[src/rtl/tlul_scratch_dev.sv]
// TL-UL scratch-memory responder: DEPTH x 32-bit words, one outstanding transaction, saturating error counter.
// Response one cycle after accept; a_ready is low until the response is taken with d_ready.
package tlul_pkg;
    localparam logic [2:0] PutFullData    = 3'd0;
    localparam logic [2:0] PutPartialData = 3'd1;
    localparam logic [2:0] Get            = 3'd4;
    localparam logic [2:0] AccessAck      = 3'd0;
    localparam logic [2:0] AccessAckData  = 3'd1;

    typedef struct packed {
        logic        a_valid;
        logic [2:0]  a_opcode;
        logic [2:0]  a_param;
        logic [1:0]  a_size;
        logic [7:0]  a_source;
        logic [31:0] a_address;
        logic [3:0]  a_mask;
        logic [31:0] a_data;
        logic [15:0] a_user;
        logic        d_ready;
    } tl_h2d_t;

    typedef struct packed {
        logic        d_valid;
        logic [2:0]  d_opcode;
        logic [2:0]  d_param;
        logic [1:0]  d_size;
        logic [7:0]  d_source;
        logic [0:0]  d_sink;
        logic [31:0] d_data;
        logic [15:0] d_user;
        logic        d_error;
        logic        a_ready;
    } tl_d2h_t;
endpackage

module tlul_scratch_dev #(
    parameter int          DEPTH     = 16,
    parameter logic [31:0] BASE_ADDR = 32'h0000_0000,
    parameter int          ERR_CNT_W = 8
) (
    input  logic                  clk,
    input  logic                  rst,
    input  tlul_pkg::tl_h2d_t     tl_i,
    output tlul_pkg::tl_d2h_t     tl_o,
    output logic [ERR_CNT_W-1:0]  err_cnt,
    output logic                  busy
);
    import tlul_pkg::*;

    localparam int AW = $clog2(DEPTH);

    typedef enum logic {IDLE, RESP} state_t;

    state_t                r_state;
    state_t                w_state_nxt;
    logic [31:0]           r_mem [DEPTH];
    logic [2:0]            r_d_opcode;
    logic [1:0]            r_d_size;
    logic [7:0]            r_d_source;
    logic                  r_d_error;
    logic [31:0]           r_d_data;
    logic [ERR_CNT_W-1:0]  r_err_cnt;

    logic                  w_accept;
    logic [AW-1:0]         w_idx;
    logic [32:0]           w_addr33;
    logic [32:0]           w_end;
    logic                  w_range_err;
    logic                  w_size_err;
    logic                  w_align_err;
    logic                  w_op_err;
    logic                  w_mask_err;
    logic                  w_error;
    logic                  w_is_get;
    logic                  w_unused_tl;

    assign w_unused_tl = ^{tl_i.a_param, tl_i.a_user};

    assign w_accept    = (r_state == IDLE) && tl_i.a_valid;
    assign w_idx       = tl_i.a_address[AW+1:2];
    assign w_addr33    = {1'b0, tl_i.a_address};
    // 33-bit end bound so a window ending at 4 GiB does not wrap
    assign w_end       = {1'b0, BASE_ADDR} + 33'(DEPTH * 4);
    assign w_range_err = (w_addr33 < {1'b0, BASE_ADDR}) || (w_addr33 >= w_end);
    assign w_size_err  = (tl_i.a_size == 2'd3);
    assign w_is_get    = (tl_i.a_opcode == Get);
    assign w_op_err    = !(tl_i.a_opcode inside {Get, PutFullData, PutPartialData});
    assign w_mask_err  = (tl_i.a_opcode == PutFullData) && (tl_i.a_size == 2'd2)
                         && (tl_i.a_mask != 4'hF);
    assign w_error     = w_range_err || w_size_err || w_align_err || w_op_err || w_mask_err;

    always_comb begin
        w_align_err = 1'b0;
        case (tl_i.a_size)
            2'd1:    w_align_err = tl_i.a_address[0];
            2'd2:    w_align_err = |tl_i.a_address[1:0];
            default: w_align_err = 1'b0;
        endcase
    end

    always_comb begin
        w_state_nxt = r_state;
        case (r_state)
            IDLE:    if (tl_i.a_valid) w_state_nxt = RESP;
            RESP:    if (tl_i.d_ready) w_state_nxt = IDLE;
            default: w_state_nxt = IDLE;
        endcase
    end

    always_ff @(posedge clk or posedge rst) begin
        if (rst) begin
            r_state <= IDLE;
        end else begin
            r_state <= w_state_nxt;
        end
    end

    always_ff @(posedge clk or posedge rst) begin
        if (rst) begin
            for (int i = 0; i < DEPTH; i++) begin
                r_mem[i] <= '0;
            end
        end else if (w_accept && !w_error && !w_is_get) begin
            for (int b = 0; b < 4; b++) begin
                if (tl_i.a_mask[b]) begin
                    r_mem[w_idx][8*b +: 8] <= tl_i.a_data[8*b +: 8];
                end
            end
        end
    end

    // Response fields are captured at accept and held until the handshake
    always_ff @(posedge clk or posedge rst) begin
        if (rst) begin
            r_d_opcode <= '0;
            r_d_size   <= '0;
            r_d_source <= '0;
            r_d_error  <= 1'b0;
            r_d_data   <= '0;
            r_err_cnt  <= '0;
        end else if (w_accept) begin
            r_d_opcode <= w_is_get ? AccessAckData : AccessAck;
            r_d_size   <= tl_i.a_size;
            r_d_source <= tl_i.a_source;
            r_d_error  <= w_error;
            r_d_data   <= (w_is_get && !w_error) ? r_mem[w_idx] : 32'h0;
            if (w_error && (r_err_cnt != '1)) begin
                r_err_cnt <= r_err_cnt + 1'b1;
            end
        end
    end

    always_comb begin
        tl_o          = '0;
        tl_o.a_ready  = (r_state == IDLE);
        tl_o.d_valid  = (r_state == RESP);
        tl_o.d_opcode = r_d_opcode;
        tl_o.d_size   = r_d_size;
        tl_o.d_source = r_d_source;
        tl_o.d_error  = r_d_error;
        tl_o.d_data   = r_d_data;
    end

    assign err_cnt = r_err_cnt;
    assign busy    = (r_state == RESP);
endmodule

[config.mk]
export PLATFORM = asap7
export DESIGN_NAME = tlul_scratch_dev
export DESIGN_NICKNAME = d
export VERILOG_FILES = /design/src/rtl/tlul_scratch_dev.sv
export SDC_FILE = /design/constraint.sdc
export NUM_CORES = 1
export LEC_CHECK = 0
export BUFFER_PORTS_ARGS = -buffer_cell BUFx2_ASAP7_75t_R
export CORE_AREA = 1 1 30.6 30.8
export CORNER = BC
export CTS_CLUSTER_SIZE = 40
export DETAILED_ROUTE_END_ITERATION = 7
export DIE_AREA = 0 0 31.6 31.8
export PLACE_DENSITY_LB_ADDON = 0.3
export SYNTH_ARGS = -nofsm -noshare
export SYNTH_HDL_FRONTEND = slang
export SYNTH_SLANG_ARGS = --single-unit
[constraint.sdc]
# times in ps, capacitances in fF
create_clock -name clk -period 2750 [get_ports clk]
set_input_delay 137.5 -clock clk [delete_from_list [all_inputs] [get_ports clk]]
set_output_delay 137.5 -clock clk [all_outputs]
set_load 5 [all_outputs]
[asap7_excerpts/config.mk]
# From asap7/config.mk (excerpt)
# A value set with ?= is a default, which the design's own settings replace.
export DONT_USE_CELLS          = *x1p*_ASAP7* *xp*_ASAP7*
export DONT_USE_CELLS          += SDF* ICG*
export PLACE_DENSITY ?= 0.60
export MIN_ROUTING_LAYER       ?= M2
export MIN_CLK_ROUTING_LAYER   ?= M4
export MAX_ROUTING_LAYER       ?= M7
[asap7_excerpts/tech.lef]
# From asap7/lef/asap7_tech_1x_201209.lef (excerpt)
LAYER M2
  TYPE ROUTING ;
  DIRECTION HORIZONTAL ;
  WIDTH 0.018 ;
  PITCH 0.045 0.036 ;
END M2
LAYER M3
  TYPE ROUTING ;
  DIRECTION VERTICAL ;
  PITCH 0.036 ;
  WIDTH 0.018 ;
END M3
LAYER M4
  TYPE ROUTING ;
  DIRECTION HORIZONTAL ;
  PITCH 0.048 ;
  WIDTH 0.024 ;
END M4
LAYER M5
  TYPE ROUTING ;
  DIRECTION VERTICAL ;
  PITCH 0.048 ;
  WIDTH 0.024 ;
END M5
LAYER M6
  TYPE ROUTING ;
  DIRECTION HORIZONTAL ;
  PITCH 0.064 ;
  WIDTH 0.032 ;
END M6
LAYER M7
  TYPE ROUTING ;
  DIRECTION VERTICAL ;
  PITCH 0.064 ;
  WIDTH 0.032 ;
  TYPE ROUTING ;
  DIRECTION VERTICAL ;
END M7
# From asap7/lef/asap7sc7p5t_28_R_1x_220121a.lef (excerpt)
SITE asap7sc7p5t
  CLASS CORE ;
  SIZE 0.054 BY 0.270 ;
END asap7sc7p5t
[asap7_excerpts/setRC.tcl]
# From asap7/setRC.tcl (excerpt)
# kohm/um and fF/um, for estimates until the routed wires are extracted.
set_layer_rc -layer M2 -resistance 4.62311E-02 -capacitance 1.84542E-01
set_layer_rc -layer M3 -resistance 3.63251E-02 -capacitance 1.53955E-01
set_layer_rc -layer M4 -resistance 2.03083E-02 -capacitance 1.89434E-01
set_layer_rc -layer M5 -resistance 1.93005E-02 -capacitance 1.71593E-01
set_layer_rc -layer M6 -resistance 1.18619E-02 -capacitance 1.76146E-01
set_layer_rc -layer M7 -resistance 1.25311E-02 -capacitance 1.47030E-01
set_wire_rc -signal -resistance 3.23151E-02 -capacitance 1.73323E-01
set_wire_rc -clock -resistance 5.13971E-02 -capacitance 1.44549E-01
[asap7_excerpts/cells.lib]
/* Parts of the Liberty data used for synthesis and timing (excerpt, values as in the source). It
   holds, for a selection of cell families, the type with the most instances after synthesis of run
   1. Some cells of the worst setup path after layout of run 1 are included. Some of that path's
   arcs have their delay table, with only the index points near the path's slews and loads. Further
   tables are examples, with their first few index points only. Units and nominal conditions, the
   same in each file, are given once. Everything else is left out. */
/* asap7/lib/NLDM/asap7sc7p5t_AO_RVT_FF_nldm_211120.lib.gz */
library (asap7sc7p5t_AO_RVT_FF_nldm_211120) {
  delay_model : table_lookup;
  capacitive_load_unit (1,ff);
  leakage_power_unit : "1pW";
  time_unit : "1ps";
  voltage_unit : "1V";
  input_threshold_pct_fall : 50;
  input_threshold_pct_rise : 50;
  nom_temperature : 0;
  nom_voltage : 0.77;
  output_threshold_pct_fall : 50;
  output_threshold_pct_rise : 50;
  slew_lower_threshold_pct_fall : 10;
  slew_lower_threshold_pct_rise : 10;
  slew_upper_threshold_pct_fall : 90;
  slew_upper_threshold_pct_rise : 90;
  operating_conditions (PVT_0P77V_0C) {
    process : 1;
    temperature : 0;
    voltage : 0.77;
  }
  lu_table_template (delay_template_7x7_x1) {
    variable_1 : input_net_transition;
    variable_2 : total_output_net_capacitance;
  }
  cell (AO21x1_ASAP7_75t_R) {
    area : 0.08748;
    pin (Y) {
      direction : output;
      function : "(A1 * A2) + (B)";
      timing () {
        related_pin : "A2";
        timing_sense : positive_unate;
        timing_type : combinational;
        cell_rise (delay_template_7x7_x1) {
          index_1 ("80, 160");
          index_2 ("0.72, 1.44");
          values ( \
            "22.2918, 24.644", \
            "26.7957, 29.3292" \
          );
        }
      }
    }
    pin (A1) {
      direction : input;
      capacitance : 0.620008;
    }
    pin (A2) {
      direction : input;
      capacitance : 0.634173;
    }
    pin (B) {
      direction : input;
      capacitance : 0.634463;
    }
  }
}
/* asap7/lib/NLDM/asap7sc7p5t_INVBUF_RVT_FF_nldm_220122.lib.gz */
library (asap7sc7p5t_INVBUF_RVT_FF_nldm_211120) {
  lu_table_template (delay_template_7x7_x1) {
    variable_1 : input_net_transition;
    variable_2 : total_output_net_capacitance;
  }
  cell (BUFx6f_ASAP7_75t_R) {
    area : 0.1458;
    pin (Y) {
      direction : output;
      function : "A";
      timing () {
        related_pin : "A";
        timing_sense : positive_unate;
        timing_type : combinational;
        cell_fall (delay_template_7x7_x1) {
          index_1 ("40, 80");
          index_2 ("46.08, 92.16, 184.32");
          values ( \
            "39.6808, 57.9089, 94.2168", \
            "46.4456, 64.7215, 101.006" \
          );
        }
      }
    }
    pin (A) {
      direction : input;
      capacitance : 1.33316;
    }
  }
  cell (INVx1_ASAP7_75t_R) {
    area : 0.04374;
    leakage_power () {
      value : 32.6162;
    }
    pin (Y) {
      direction : output;
      function : "!A";
    }
    pin (A) {
      direction : input;
      capacitance : 0.683716;
    }
  }
}
/* asap7/lib/NLDM/asap7sc7p5t_OA_RVT_FF_nldm_211120.lib.gz */
library (asap7sc7p5t_OA_RVT_FF_nldm_211120) {
  cell (OA21x2_ASAP7_75t_R) {
    area : 0.10206;
    leakage_power () {
      value : 118.393;
    }
    pin (Y) {
      direction : output;
      function : "(A1 * B) + (A2 * B)";
    }
    pin (A1) {
      direction : input;
      capacitance : 0.618357;
    }
    pin (A2) {
      direction : input;
      capacitance : 0.64849;
    }
    pin (B) {
      direction : input;
      capacitance : 0.636321;
    }
  }
}
/* asap7/lib/NLDM/asap7sc7p5t_SIMPLE_RVT_FF_nldm_211120.lib.gz */
library (asap7sc7p5t_SIMPLE_RVT_FF_nldm_250407) {
  lu_table_template (delay_template_7x7) {
    variable_1 : input_net_transition;
    variable_2 : total_output_net_capacitance;
  }
  cell (AND5x2_ASAP7_75t_R) {
    area : 0.2916;
    pin (Y) {
      direction : output;
      function : "(A * B * C * D * E)";
      timing () {
        related_pin : "E";
        timing_sense : positive_unate;
        timing_type : combinational;
        cell_fall (delay_template_7x7) {
          index_1 ("40, 80, 160");
          index_2 ("5.76, 11.52, 23.04");
          values ( \
            "38.1972, 45.4829, 59.2516", \
            "48.2915, 55.6887, 69.4321", \
            "62.7799, 70.3868, 84.1347" \
          );
        }
      }
    }
    pin (A) {
      direction : input;
      capacitance : 1.08663;
    }
    pin (B) {
      direction : input;
      capacitance : 1.0386;
    }
    pin (C) {
      direction : input;
      capacitance : 1.07039;
    }
    pin (D) {
      direction : input;
      capacitance : 1.03709;
    }
    pin (E) {
      direction : input;
      capacitance : 1.02537;
    }
  }
  cell (NAND2x1_ASAP7_75t_R) {
    area : 0.08748;
    cell_leakage_power : 73.0228;
    leakage_power () {
      value : 73.0228;
    }
    pin (Y) {
      direction : output;
      function : "(!A) + (!B)";
      timing () {
        related_pin : "A";
        timing_sense : negative_unate;
        timing_type : combinational;
        cell_rise (delay_template_7x7) {
          index_1 ("160, 320");
          index_2 ("5.76, 11.52");
          values ( \
            "61.2265, 84.8613", \
            "85.2453, 116.418" \
          );
        }
      }
    }
    pin (A) {
      direction : input;
      capacitance : 1.07898;
    }
    pin (B) {
      direction : input;
      capacitance : 1.08055;
    }
  }
}
/* asap7/lib/NLDM/asap7sc7p5t_SEQ_RVT_FF_nldm_220123.lib */
library (asap7sc7p5t_SEQ_RVT_FF_nldm_220123) {
  power_lut_template (passive_power_template_7x1) {
    variable_1 : input_transition_time;
  }
  cell (DFFASRHQNx1_ASAP7_75t_R) {
    area : 0.37908;
    leakage_power () {
      value : 190.671;
    }
    pin (QN) {
      direction : output;
      function : "IQN";
    }
    pin (CLK) {
      direction : input;
      capacitance : 0.503152;
      internal_power () {
        when : "(!D * !RESETN * !SETN * !QN)";
        rise_power (passive_power_template_7x1) {
          index_1 ("5, 10");
          values ( \
            "0.3345, 0.32966" \
          );
        }
      }
    }
    pin (D) {
      direction : input;
      capacitance : 0.623429;
    }
    pin (RESETN) {
      direction : input;
      capacitance : 0.802909;
    }
    pin (SETN) {
      direction : input;
      capacitance : 1.16446;
    }
    ff (IQN,IQNN) {
      clear : "!SETN";
      clocked_on : "CLK";
      next_state : "!D";
      preset : "!RESETN";
    }
  }
}
# The excerpt's cells in the synthesized netlist of run 1

Cells by type:

| library cell                  | count | area (sq um) |
|---|---|---|
| NAND2x1                       | 725   | 63.423 |
| DFFASRHQNx1                   | 565   | 214.180 |
| OA21x2                        | 394   | 40.212 |
| INVx1                         | 385   | 16.840 |
| AO21x1                        | 130   | 11.372 |
| AND5x2                        | 4     | 1.166 |
| BUFx6f                        | 1     | 0.146 |
| types not in the excerpt (20) | 879   | 87.451 |
| all cells                     | 3083  | 434.790 |

# Cell delays on the worst setup path of the routed design of run 1

Extracted parasitics: loads include the wires, and delays are computed at the effective capacitance, not at the whole load.

Kind: input -> register
Input arrival: 137.5 ps

Arcs:

| library cell | pins  | edges      | input wire delay (ps) | input slew (ps) | output load (fF) | cell delay (ps) |
|---|---|---|---|---|---|---|
| BUFx2        | A->Y  | fall->fall | 0.1                   | 0.2             | 1.82             | 12.3 |
| NAND2x1      | B->Y  | fall->rise | 0.1                   | 8.0             | 0.73             | 7.2 |
| BUFx3        | A->Y  | rise->rise | 0.1                   | 17.3            | 43.74            | 45.9 |
| NOR2x1       | B->Y  | rise->fall | 8.2                   | 102.8           | 4.39             | 34.3 |
| AND5x2       | E->Y  | fall->fall | 0.4                   | 45.2            | 16.51            | 48.3 |
| BUFx6f       | A->Y  | fall->fall | 7.9                   | 55.6            | 102.89           | 33.6 |
| NAND2x1      | A->Y  | fall->rise | 76.6                  | 244.4           | 7.89             | 83.6 |
| AO21x1       | A2->Y | rise->rise | 1.2                   | 101.5           | 0.78             | 23.7 |

Arrival time: 521.1 ps
Data required time: 2809.1 ps
Path slack: 2287.9 ps

==> impl_metrics.env, run 1 <==
export IMPL_postLayoutSetupSlackWorst_ps=2288
export IMPL_hold_path_depth=1
export IMPL_ant_nets=0
export IMPL_synth_ff_type="DFFASRHQNx1"
export IMPL_final_cells=3894
export IMPL_maxCapViolCount=0
export IMPL_dr_total_vias=30637
export IMPL_relSlewSlack_pct=-11.2
export IMPL_gp_congestion=0.582
export IMPL_synth_top_cells_by_count="725 x NAND2x1, 565 x DFFASRHQNx1, 394 x OA21x2"
export IMPL_cts_resized=0
export IMPL_vias_per_cell=7.87
export IMPL_required_ps=2809
export IMPL_finClkSkew_ps=9.51
export IMPL_end_kind="register"
export IMPL_synthAdderAreaFrac_pct=0
export IMPL_reg2reg_depth=7
export IMPL_dp_cells=3839
export IMPL_yosysMostFrequentCell="NAND2x1"
export IMPL_io_buffers=139
export IMPL_fin_crit_sh_pct=16.8
export IMPL_yosys_warnings=1
export IMPL_cts_buffers=30
export IMPL_power_density_nw_per_um2=1170
export IMPL_antenna_cells=0
export IMPL_synthCells=3083
export IMPL_netlist_area_um2=435
export IMPL_fin_area_um2=474
export IMPL_finalHoldViolCount=0
export IMPL_initial_utilization_pct=49.6
export IMPL_ys_ff_latch=565
export IMPL_cts_root_buf="BUFx8"
export IMPL_dp_slack_ps=2254
export IMPL_htree_levels=1
export IMPL_grt_max_degree=128
export IMPL_cts_sinks=565
export IMPL_synth_comb_area_leader="compound AO/OA/AOI/OAI gates"
export IMPL_grt_pass1_vias=26487
export IMPL_tightest_slew_ps=356
export IMPL_dr_pass1_iters=4
export IMPL_finalSetupViolCount=0
export IMPL_clock_fmax_mhz=2160
export IMPL_wire_per_inst_um=2.59
export IMPL_synth_area_leaders="DFFASRHQNx1 49%, NAND2x1 15%, OA21x2 9.2%"
export IMPL_dp_hpwl_um=6510
export IMPL_die_area_um2=1000
export IMPL_synthArstFlopShare_pct=100
export IMPL_drt_iter0_markers=1119
export IMPL_worst_setup_path_start_kind="input port"
export IMPL_p_leak_nw=265
export IMPL_status="finished, violations left"
export IMPL_vdd_drop_max_mv=0.656
export IMPL_rr_startpoint="busy"
export IMPL_arrival_ps=521
export IMPL_drive_above_1_share_pct=26.7
export IMPL_ff2ff_setup_slack_ps=2290
export IMPL_yosys_cell_types_count=27
export IMPL_grt_overflow=0
export IMPL_ioPinCount=181
export IMPL_clockBufferDepth=3
export IMPL_drc_errors=0
export IMPL_grt_pass1_wl_um=15100
export IMPL_crit_type="in -> reg"
export IMPL_rsz0062_at_grt="false"
export IMPL_avgSynthCellArea_um2=0.141
export IMPL_cp_max_fo=126
export IMPL_synthXorXnorAreaFrac_pct=0.221
export IMPL_r2r_end="r_mem[411]"
export IMPL_synth_seq_area_share_pct=49.3
export IMPL_yosysTopAreaCellShare_pct=49.3
export IMPL_die_w_um=31.6
export IMPL_cts_reportedPaths_clkPinSlew_ps=14
export IMPL_setup_tns_final_ps=0
export IMPL_drt_total_wl_um=10100
export IMPL_min_from="r_d_error"
export IMPL_die_h_um=31.8
export IMPL_fin_nets=3700
export IMPL_synth_simple_area_share_pct=20.2
export IMPL_syn_to_final_growth_pct=9.10
export IMPL_cts_setup_buffers=0
export IMPL_row_count=110
export IMPL_placed_area_um2=461
export IMPL_grt_use_total_pct=11.7
export IMPL_cts_hold_buf=0
export IMPL_worstHoldPathType="reg -> reg"
export IMPL_failed_checks="max-slew violations"
export IMPL_clk_latency_ps=82
export IMPL_synth_compound_area_share_pct=21.9
export IMPL_coreArea_um2=877
export IMPL_final_min_clock_period_ps=462
export IMPL_finalCoreUtilization_pct=54.1
export IMPL_cts_tree="built"
export IMPL_final_max_slew_viol_count=77
export IMPL_hold_end="r_d_error"
export IMPL_yosysTopAreaCell="DFFASRHQNx1"
stage by stage:
step                hold WS, ps  power, mW
finish                     39.3      0.554
global route               41.2      0.566
CTS                        39.4      0.554
detailed placement         39.2      0.325
global placement           38.3      0.325
floorplan                  37.1      0.327
cell families (layout without fill, tap and decap cells):
family | Yosys count | in the layout
xor gates and xnor gates | 6 | 6
and+or+nand+nor | 982 | 982
buffers and inverters | 647 | 597
DFF | 565 | 565
AOI/OAI and AO/OA | 881 | 881
other | 2 | 587
layout by cell type (no fill, tap or decap), drive strengths merged, types with 5 or more instances in the layout:
master     count
AND4           6
OR5            5
TIEHI        565
XNOR2          6
OR3            7
OA33          64
AND3         140
OR4           57
DFFASRHQN    565
OA21         394
NOR2           8
OA211        257
INV          392
BUF          203
AND2          18
AO32          32
TIELO         22
NAND2        725
AO21         130
OR2            9
state kept, by name, summed over array words and instances (netlist names):
signal / count
r_d_opcode: 1
r_d_error: 1
r_d_source: 8
r_d_data: 32
err_cnt: 8
busy: 1
r_mem: 512
r_d_size: 2
per-layer routing:
| layer | up-vias | share of wire [%] | routed length [µm] | GRT usage (%) |
|---|---|---|---|---|
| M1 | 10757 | - | - | - |
| M2 | 17355 | 36 | 3640 | 29.4 |
| M3 | 2288 | 49 | 4970 | 24.4 |
| M4 | 233 | 12 | 1170 | 1.74 |
| M5 | 2 | 2.9 | 292 | 1.91 |
| M6 | 2 | 0 | 0 | 0 |
| M7 | - | 0.16 | 16 | 0.150 |
worst max path at each step:
stage | from | endpoint | cells past startpoint
after global placement | tl_i[55] | r_mem[86] | 7
after detailed placement | tl_i[55] | r_mem[86] | 7
after global routing | busy | r_mem[414] | 7
after CTS | tl_i[55] | r_mem[79] | 7
after floorplan | rst | busy | 1
final | tl_i[101] | r_mem[411] | 8
worst max-delay path, cell delays in order:
cell,delay (ps)
BUFx2,12
NAND2x1,7
BUFx3,46
NOR2x1,34
AND5x2,48
BUFx6f,34
NAND2x1,84
AO21x1,24
layout make-up:
class	instances	area, µm²
clock buffer	45	11.8
clock inverter	9	1.25
fill	4568	403
inverter	385	16.9
multi-input combinational	1869	184
sequential	565	214
tap	276	8.05
tie	587	25.7
timing repair buffer	158	12.5
power by group:
group / internal [mW] / total (mW) / switching [mW]
sequential: 0.243 / 0.246 / 0.00291
combinational: 0.0249 / 0.0741 / 0.0491
clock: 0.123 / 0.234 / 0.111
Note: power is estimated with default switching activity, not from simulation.
==> inputs of run 2 (changes only) <==
==> constraint.sdc (replaced) <==
# times in ps, capacitances in fF
create_clock -name clk -period 370 [get_ports clk]
set_input_delay 18.5 -clock clk [delete_from_list [all_inputs] [get_ports clk]]
set_output_delay 18.5 -clock clk [all_outputs]
set_load 5 [all_outputs]
==> impl_metrics.env, run 2 (same netlist as run 1, synthesis figures left out) <==
export IMPL_status="completed"
export IMPL_final_max_slew_viol_count=0
export IMPL_finClkSkew_ps=9.10
export IMPL_clk_latency_ps=80
export IMPL_multi_input_area_um2=184
export IMPL_drive_above_1_share_pct=30.6
export IMPL_grt_overflow=0
export IMPL_route_m4_wl_um=1370
export IMPL_cts_resized=0
export IMPL_htree_levels=1
export IMPL_postLayoutSetupSlackWorst_ps=52.2
export IMPL_drc_errors=0
export IMPL_required_ps=433
export IMPL_fin_nets=3907
export IMPL_vias_per_cell=7.72
export IMPL_grt_pass1_wl_um=15600
export IMPL_top_register="r_mem"
export IMPL_dp_slack_ps=72.2
export IMPL_drt_iter0_markers=1016
export IMPL_final_common_cell="NAND2x1"
export IMPL_maxCapViolCount=0
export IMPL_cts_sinks=565
export IMPL_p_total_mw=4.18
export IMPL_drt_total_wl_um=10400
export IMPL_setup_tns_final_ps=0
export IMPL_antenna_cells=0
export IMPL_crit_slowest_cell="OR5x1"
export IMPL_dr_total_vias=31666
export IMPL_worstHoldPathType="in -> reg"
export IMPL_slowest_delay_ps=70
export IMPL_ant_nets=0
export IMPL_final_min_clock_period_ps=318
export IMPL_grt_max_degree=123
export IMPL_clock_fmax_mhz=3150
export IMPL_tightest_slew_ps=313
export IMPL_grt_pass1_vias=27877
export IMPL_relSlewSlack_pct=2.04
export IMPL_fin_crit_sh_pct=85.9
export IMPL_die_w_um=31.6
export IMPL_final_cell_mix="725 x NAND2x1, 565 x DFFASRHQNx1, 565 x TIEHIx1"
export IMPL_gp_congestion=0.588
export IMPL_crit_type="reg -> reg"
export IMPL_cts_root_buf="BUFx8"
export IMPL_wire_per_inst_um=2.53
export IMPL_row_count=110
export IMPL_finalSetupViolCount=0
export IMPL_rsz0062_at_grt="false"
export IMPL_dp_hpwl_um=6770
export IMPL_arrival_ps=381
export IMPL_largest_register_ff_count=512
export IMPL_cts_setup_buffers=0
export IMPL_cts_tree="built"
export IMPL_cts_reportedPaths_clkPinSlew_ps=16
export IMPL_largestRegisters="r_mem (512), r_d_data (32)"
export IMPL_wl_m3_um=5250
export IMPL_die_area_um2=1000
export IMPL_syn_to_final_growth_pct=12.7
export IMPL_fillers=4583
export IMPL_power_density_nw_per_um2=8530
export IMPL_cp_max_fo=18
export IMPL_die_h_um=31.8
export IMPL_worst_setup_path_start_kind="register"
export IMPL_dr_pass1_iters=5
export IMPL_crit_chain="NAND2x1, BUFx3, OR5x1, OR4x1, NAND2x1, OA21x2, BUFx2"
export IMPL_clockBufferDepth=3
export IMPL_grt_use_total_pct=12.2
export IMPL_cts_buffers=30
export IMPL_ioPinCount=181
export IMPL_coreArea_um2=877
export IMPL_critPathMostFrequentCell="NAND2x1"
export IMPL_p_leak_nw=277
export IMPL_io_buffers=139
export IMPL_vdd_drop_max_mv=5.93
export IMPL_end_kind="register"
export IMPL_finalHoldViolCount=0
export IMPL_regArea_um2=214
export IMPL_wl_m2_um=3520
export IMPL_initial_utilization_pct=49.6
## run 2: cell types whose count changed in the layout (fill, tap and decap cells not counted), sizes merged
cell | previous run | this run
CKINVDC | 2 | 1
INV | 392 | 391
BUF | 203 | 411
## run 2: cell type report
type	instances	area share (%)
sequential	565	43.7
tie	587	5.24
tap	276	1.64
timing repair buffer	365	5.68
clock buffer	46	2.49
multi-input combinational	1869	37.6
inverter	385	3.48
clock inverter	7	0.170
## run 2: worst paths after layout
kind | end | startpoint | depth (start not counted) | slack, ps
hold reg to reg | r_d_error | r_d_error | 1 | 39
setup reg to reg | r_mem[457] | busy | 7 | 52
hold / removal | r_mem[87] | tl_i[40] | 5 | 5
setup / recovery | r_mem[457] | busy | 7 | 52
max in group asynchronous | r_mem[99] | rst | 7 | 242
min in group asynchronous | r_mem[238] | rst | 7 | 13
## run 2: per-stage QoR
stage | utilization, % | area [µm²] | hold WS (ps) | std cells
2_1_floorplan | - | 460 | 14.2 | 3668
3_3_place_gp | 52.8 | 463 | 26.3 | 3857
3_5_place_dp | 52.8 | 463 | 26.6 | 3857
4_1_cts | 55.8 | 490 | 0.871 | 4100
5_1_grt | 55.8 | 490 | 2.94 | 4100
6_report | 55.8 | 490 | 5.27 | 4100
## run 2: timing repair
| item | CTS | global route |
|---|---|---|
| hold buffers | 190 | 0 |
| endpoints found under the setup margin | 0 | 0 |
| hold endpoints to repair | 990 | 0 |
## run 2: metal layers
layer | global-route usage [%] | vias to the layer above | share of wire [%]
M7 | 0 | - | 0.048
M6 | 0 | 2 | 0
M5 | 1.75 | 4 | 2.2
M4 | 2.38 | 206 | 13
M3 | 25.9 | 2427 | 51
M2 | 29.3 | 17857 | 34
M1 | - | 11170 | -
## run 2: critical path: cells and delay by family (launching register included)
| family | cells | cell delay (ps) |
|---|---|---|
| DFF | 1 | 54 |
| AOI/OAI and AO/OA | 1 | 18 |
| buffers and inverters | 2 | 38 |
| and+or+nand+nor | 4 | 170 |
## run 2: where the power goes
part | total (mW) | leakage [nW] | internal (mW) | switching, mW
combinational | 0.594 | 196 | 0.214 | 0.379
sequential | 1.83 | 68.5 | 1.80 | 0.0205
clock | 1.76 | 12.5 | 0.940 | 0.818
total | 4.18 | 277 | 2.96 | 1.22
==> inputs of run 3 (changes only) <==
--- a/config.mk
+++ b/config.mk
@@ -11,6 +11,7 @@
 export CTS_CLUSTER_SIZE = 40
 export DETAILED_ROUTE_END_ITERATION = 7
 export DIE_AREA = 0 0 31.6 31.8
+export MAX_ROUTING_LAYER = M5
 export PLACE_DENSITY_LB_ADDON = 0.3
 export SYNTH_ARGS = -nofsm -noshare
 export SYNTH_HDL_FRONTEND = slang
==> impl_metrics.env, run 3 (same netlist as run 1, synthesis figures left out) <==
export IMPL_status="finished, violations left"
export IMPL_failed_checks="max-slew violations"
export IMPL_coreArea_um2=877
export IMPL_clock_fmax_mhz=3310
export IMPL_tightest_slew_ps=359
export IMPL_final_cell_mix="725 x NAND2x1, 565 x DFFASRHQNx1, 565 x TIEHIx1"
export IMPL_largest_register_ff_count=512
export IMPL_io_buffers=139
export IMPL_finalSetupViolCount=0
export IMPL_htree_levels=1
export IMPL_final_common_cell="NAND2x1"
export IMPL_wire_per_inst_um=2.53
export IMPL_grt_pass1_wl_um=15600
export IMPL_initial_utilization_pct=49.6
export IMPL_grt_pass1_vias=27457
export IMPL_cp_max_fo=26
export IMPL_die_h_um=31.8
export IMPL_finalHoldViolCount=0
export IMPL_rr_startpoint="busy"
export IMPL_vdd_drop_max_mv=6.64
export IMPL_dp_hpwl_um=6750
export IMPL_maxCapViolCount=0
export IMPL_antenna_cells=0
export IMPL_vias_per_cell=7.66
export IMPL_syn_to_final_growth_pct=12.9
export IMPL_power_density_nw_per_um2=8470
export IMPL_grt_use_total_pct=15.9
export IMPL_ioPinCount=181
export IMPL_fin_nets=3913
export IMPL_row_count=110
export IMPL_drt_total_wl_um=10400
export IMPL_clk_latency_ps=80
export IMPL_die_w_um=31.6
export IMPL_drc_errors=0
export IMPL_finClkSkew_ps=10.6
export IMPL_cts_buffers=30
export IMPL_grt_max_degree=111
export IMPL_relSlewSlack_pct=-12.2
export IMPL_wl_m2_um=3600
export IMPL_grt_overflow=0
export IMPL_regArea_um2=214
export IMPL_p_leak_nw=277
export IMPL_p_total_mw=4.16
export IMPL_dr_total_vias=31490
export IMPL_top_register="r_mem"
export IMPL_arrival_ps=362
export IMPL_wl_m3_um=5280
export IMPL_reg2reg_depth=6
export IMPL_largestRegisters="r_mem (512), r_d_data (32)"
export IMPL_rsz0062_at_grt="false"
export IMPL_r2r_end="r_mem[505]"
export IMPL_gp_congestion=0.643
export IMPL_clockBufferDepth=3
export IMPL_ant_nets=0
export IMPL_cts_sinks=565
export IMPL_dr_pass1_iters=4
export IMPL_final_max_slew_viol_count=46
export IMPL_final_min_clock_period_ps=302
export IMPL_fin_crit_sh_pct=81.7
export IMPL_setup_tns_final_ps=0
export IMPL_drive_above_1_share_pct=30.8
export IMPL_drt_iter0_markers=1012
export IMPL_ff2ff_setup_slack_ps=68
export IMPL_fillers=4501
export IMPL_die_area_um2=1000
export IMPL_cts_root_buf="BUFx8"
export IMPL_worstHoldPathType="in -> async"
export IMPL_multi_input_area_um2=184
export IMPL_cts_reportedPaths_clkPinSlew_ps=15
export IMPL_crit_type="reg -> reg"
export IMPL_worst_setup_path_start_kind="register"
export IMPL_required_ps=429
export IMPL_worst_hold_slack_ps=3.28
export IMPL_cts_tree="built"
export IMPL_route_m4_wl_um=1290
export IMPL_end_kind="register"
==> run 3: power breakdown <==
| group | total [mW] | internal (mW) | switching, mW |
|---|---|---|---|
| Combinational | 0.594 | 0.214 | 0.380 |
| Sequential | 1.83 | 1.80 | 0.0206 |
| Clock | 1.74 | 0.918 | 0.819 |
| Total | 4.16 | 2.94 | 1.22 |
==> run 3: per-layer routing <==
layer | up-vias | GRT usage (%) | part of all wire (%)
M2 | 17788 | 29.9 | 35
M5 | 0 | 1.58 | 2.1
M6 | 0 | - | 0
M1 | 11185 | - | -
M4 | 186 | 2.10 | 12
M3 | 2331 | 25.8 | 51
M7 | - | - | 0
==> run 3: area by class of cell <==
| class | instances | area share (%) |
|---|---|---|
| Sequential cell | 565 | 43.6 |
| Multi-Input combinational cell | 1869 | 37.5 |
| Timing Repair Buffer | 371 | 5.84 |
| Tie cell | 587 | 5.23 |
| Inverter | 385 | 3.47 |
| Clock buffer | 50 | 2.47 |
| Tap cell | 276 | 1.64 |
| Clock inverter | 6 | 0.202 |
==> run 3: how the worst max path moves through the flow <==
stage,slack (ps),endpoint,start
global placement,78,r_mem[309],tl_i[61]
global route,62,r_mem[440],busy
CTS,79,r_mem[273],busy
finish,68,r_mem[505],busy
floorplan,83,busy,rst
detailed placement,75,r_mem[273],tl_i[61]
==> run 3: what timing repair did <==
item                      4_1_cts  5_1_grt
setup buffers                   0        0
hold endpoints to repair      872        0
resized for setup               0        0
hold buffers                  193        0
==> run 3: stage by stage <==
stage                     utilization (%)  setup slack (ps)  instances  cell area [µm²]
after detailed placement             52.8              74.7       3860              464
after floorplan                         -              83.0       3668              460
final                                55.9              67.9       4109              491
after CTS                            55.9              78.8       4109              491
after global routing                 55.9              61.5       4109              491
after global placement               52.8              78.2       3860              464
==> run 3: critical path, stage by stage, from the launching register on <==
cell and delay, ps:
DFFASRHQNx1 56, NAND2x1 32, NOR2x1 25, AND5x2 48
BUFx3 39, NAND2x1 40, AO21x1 20
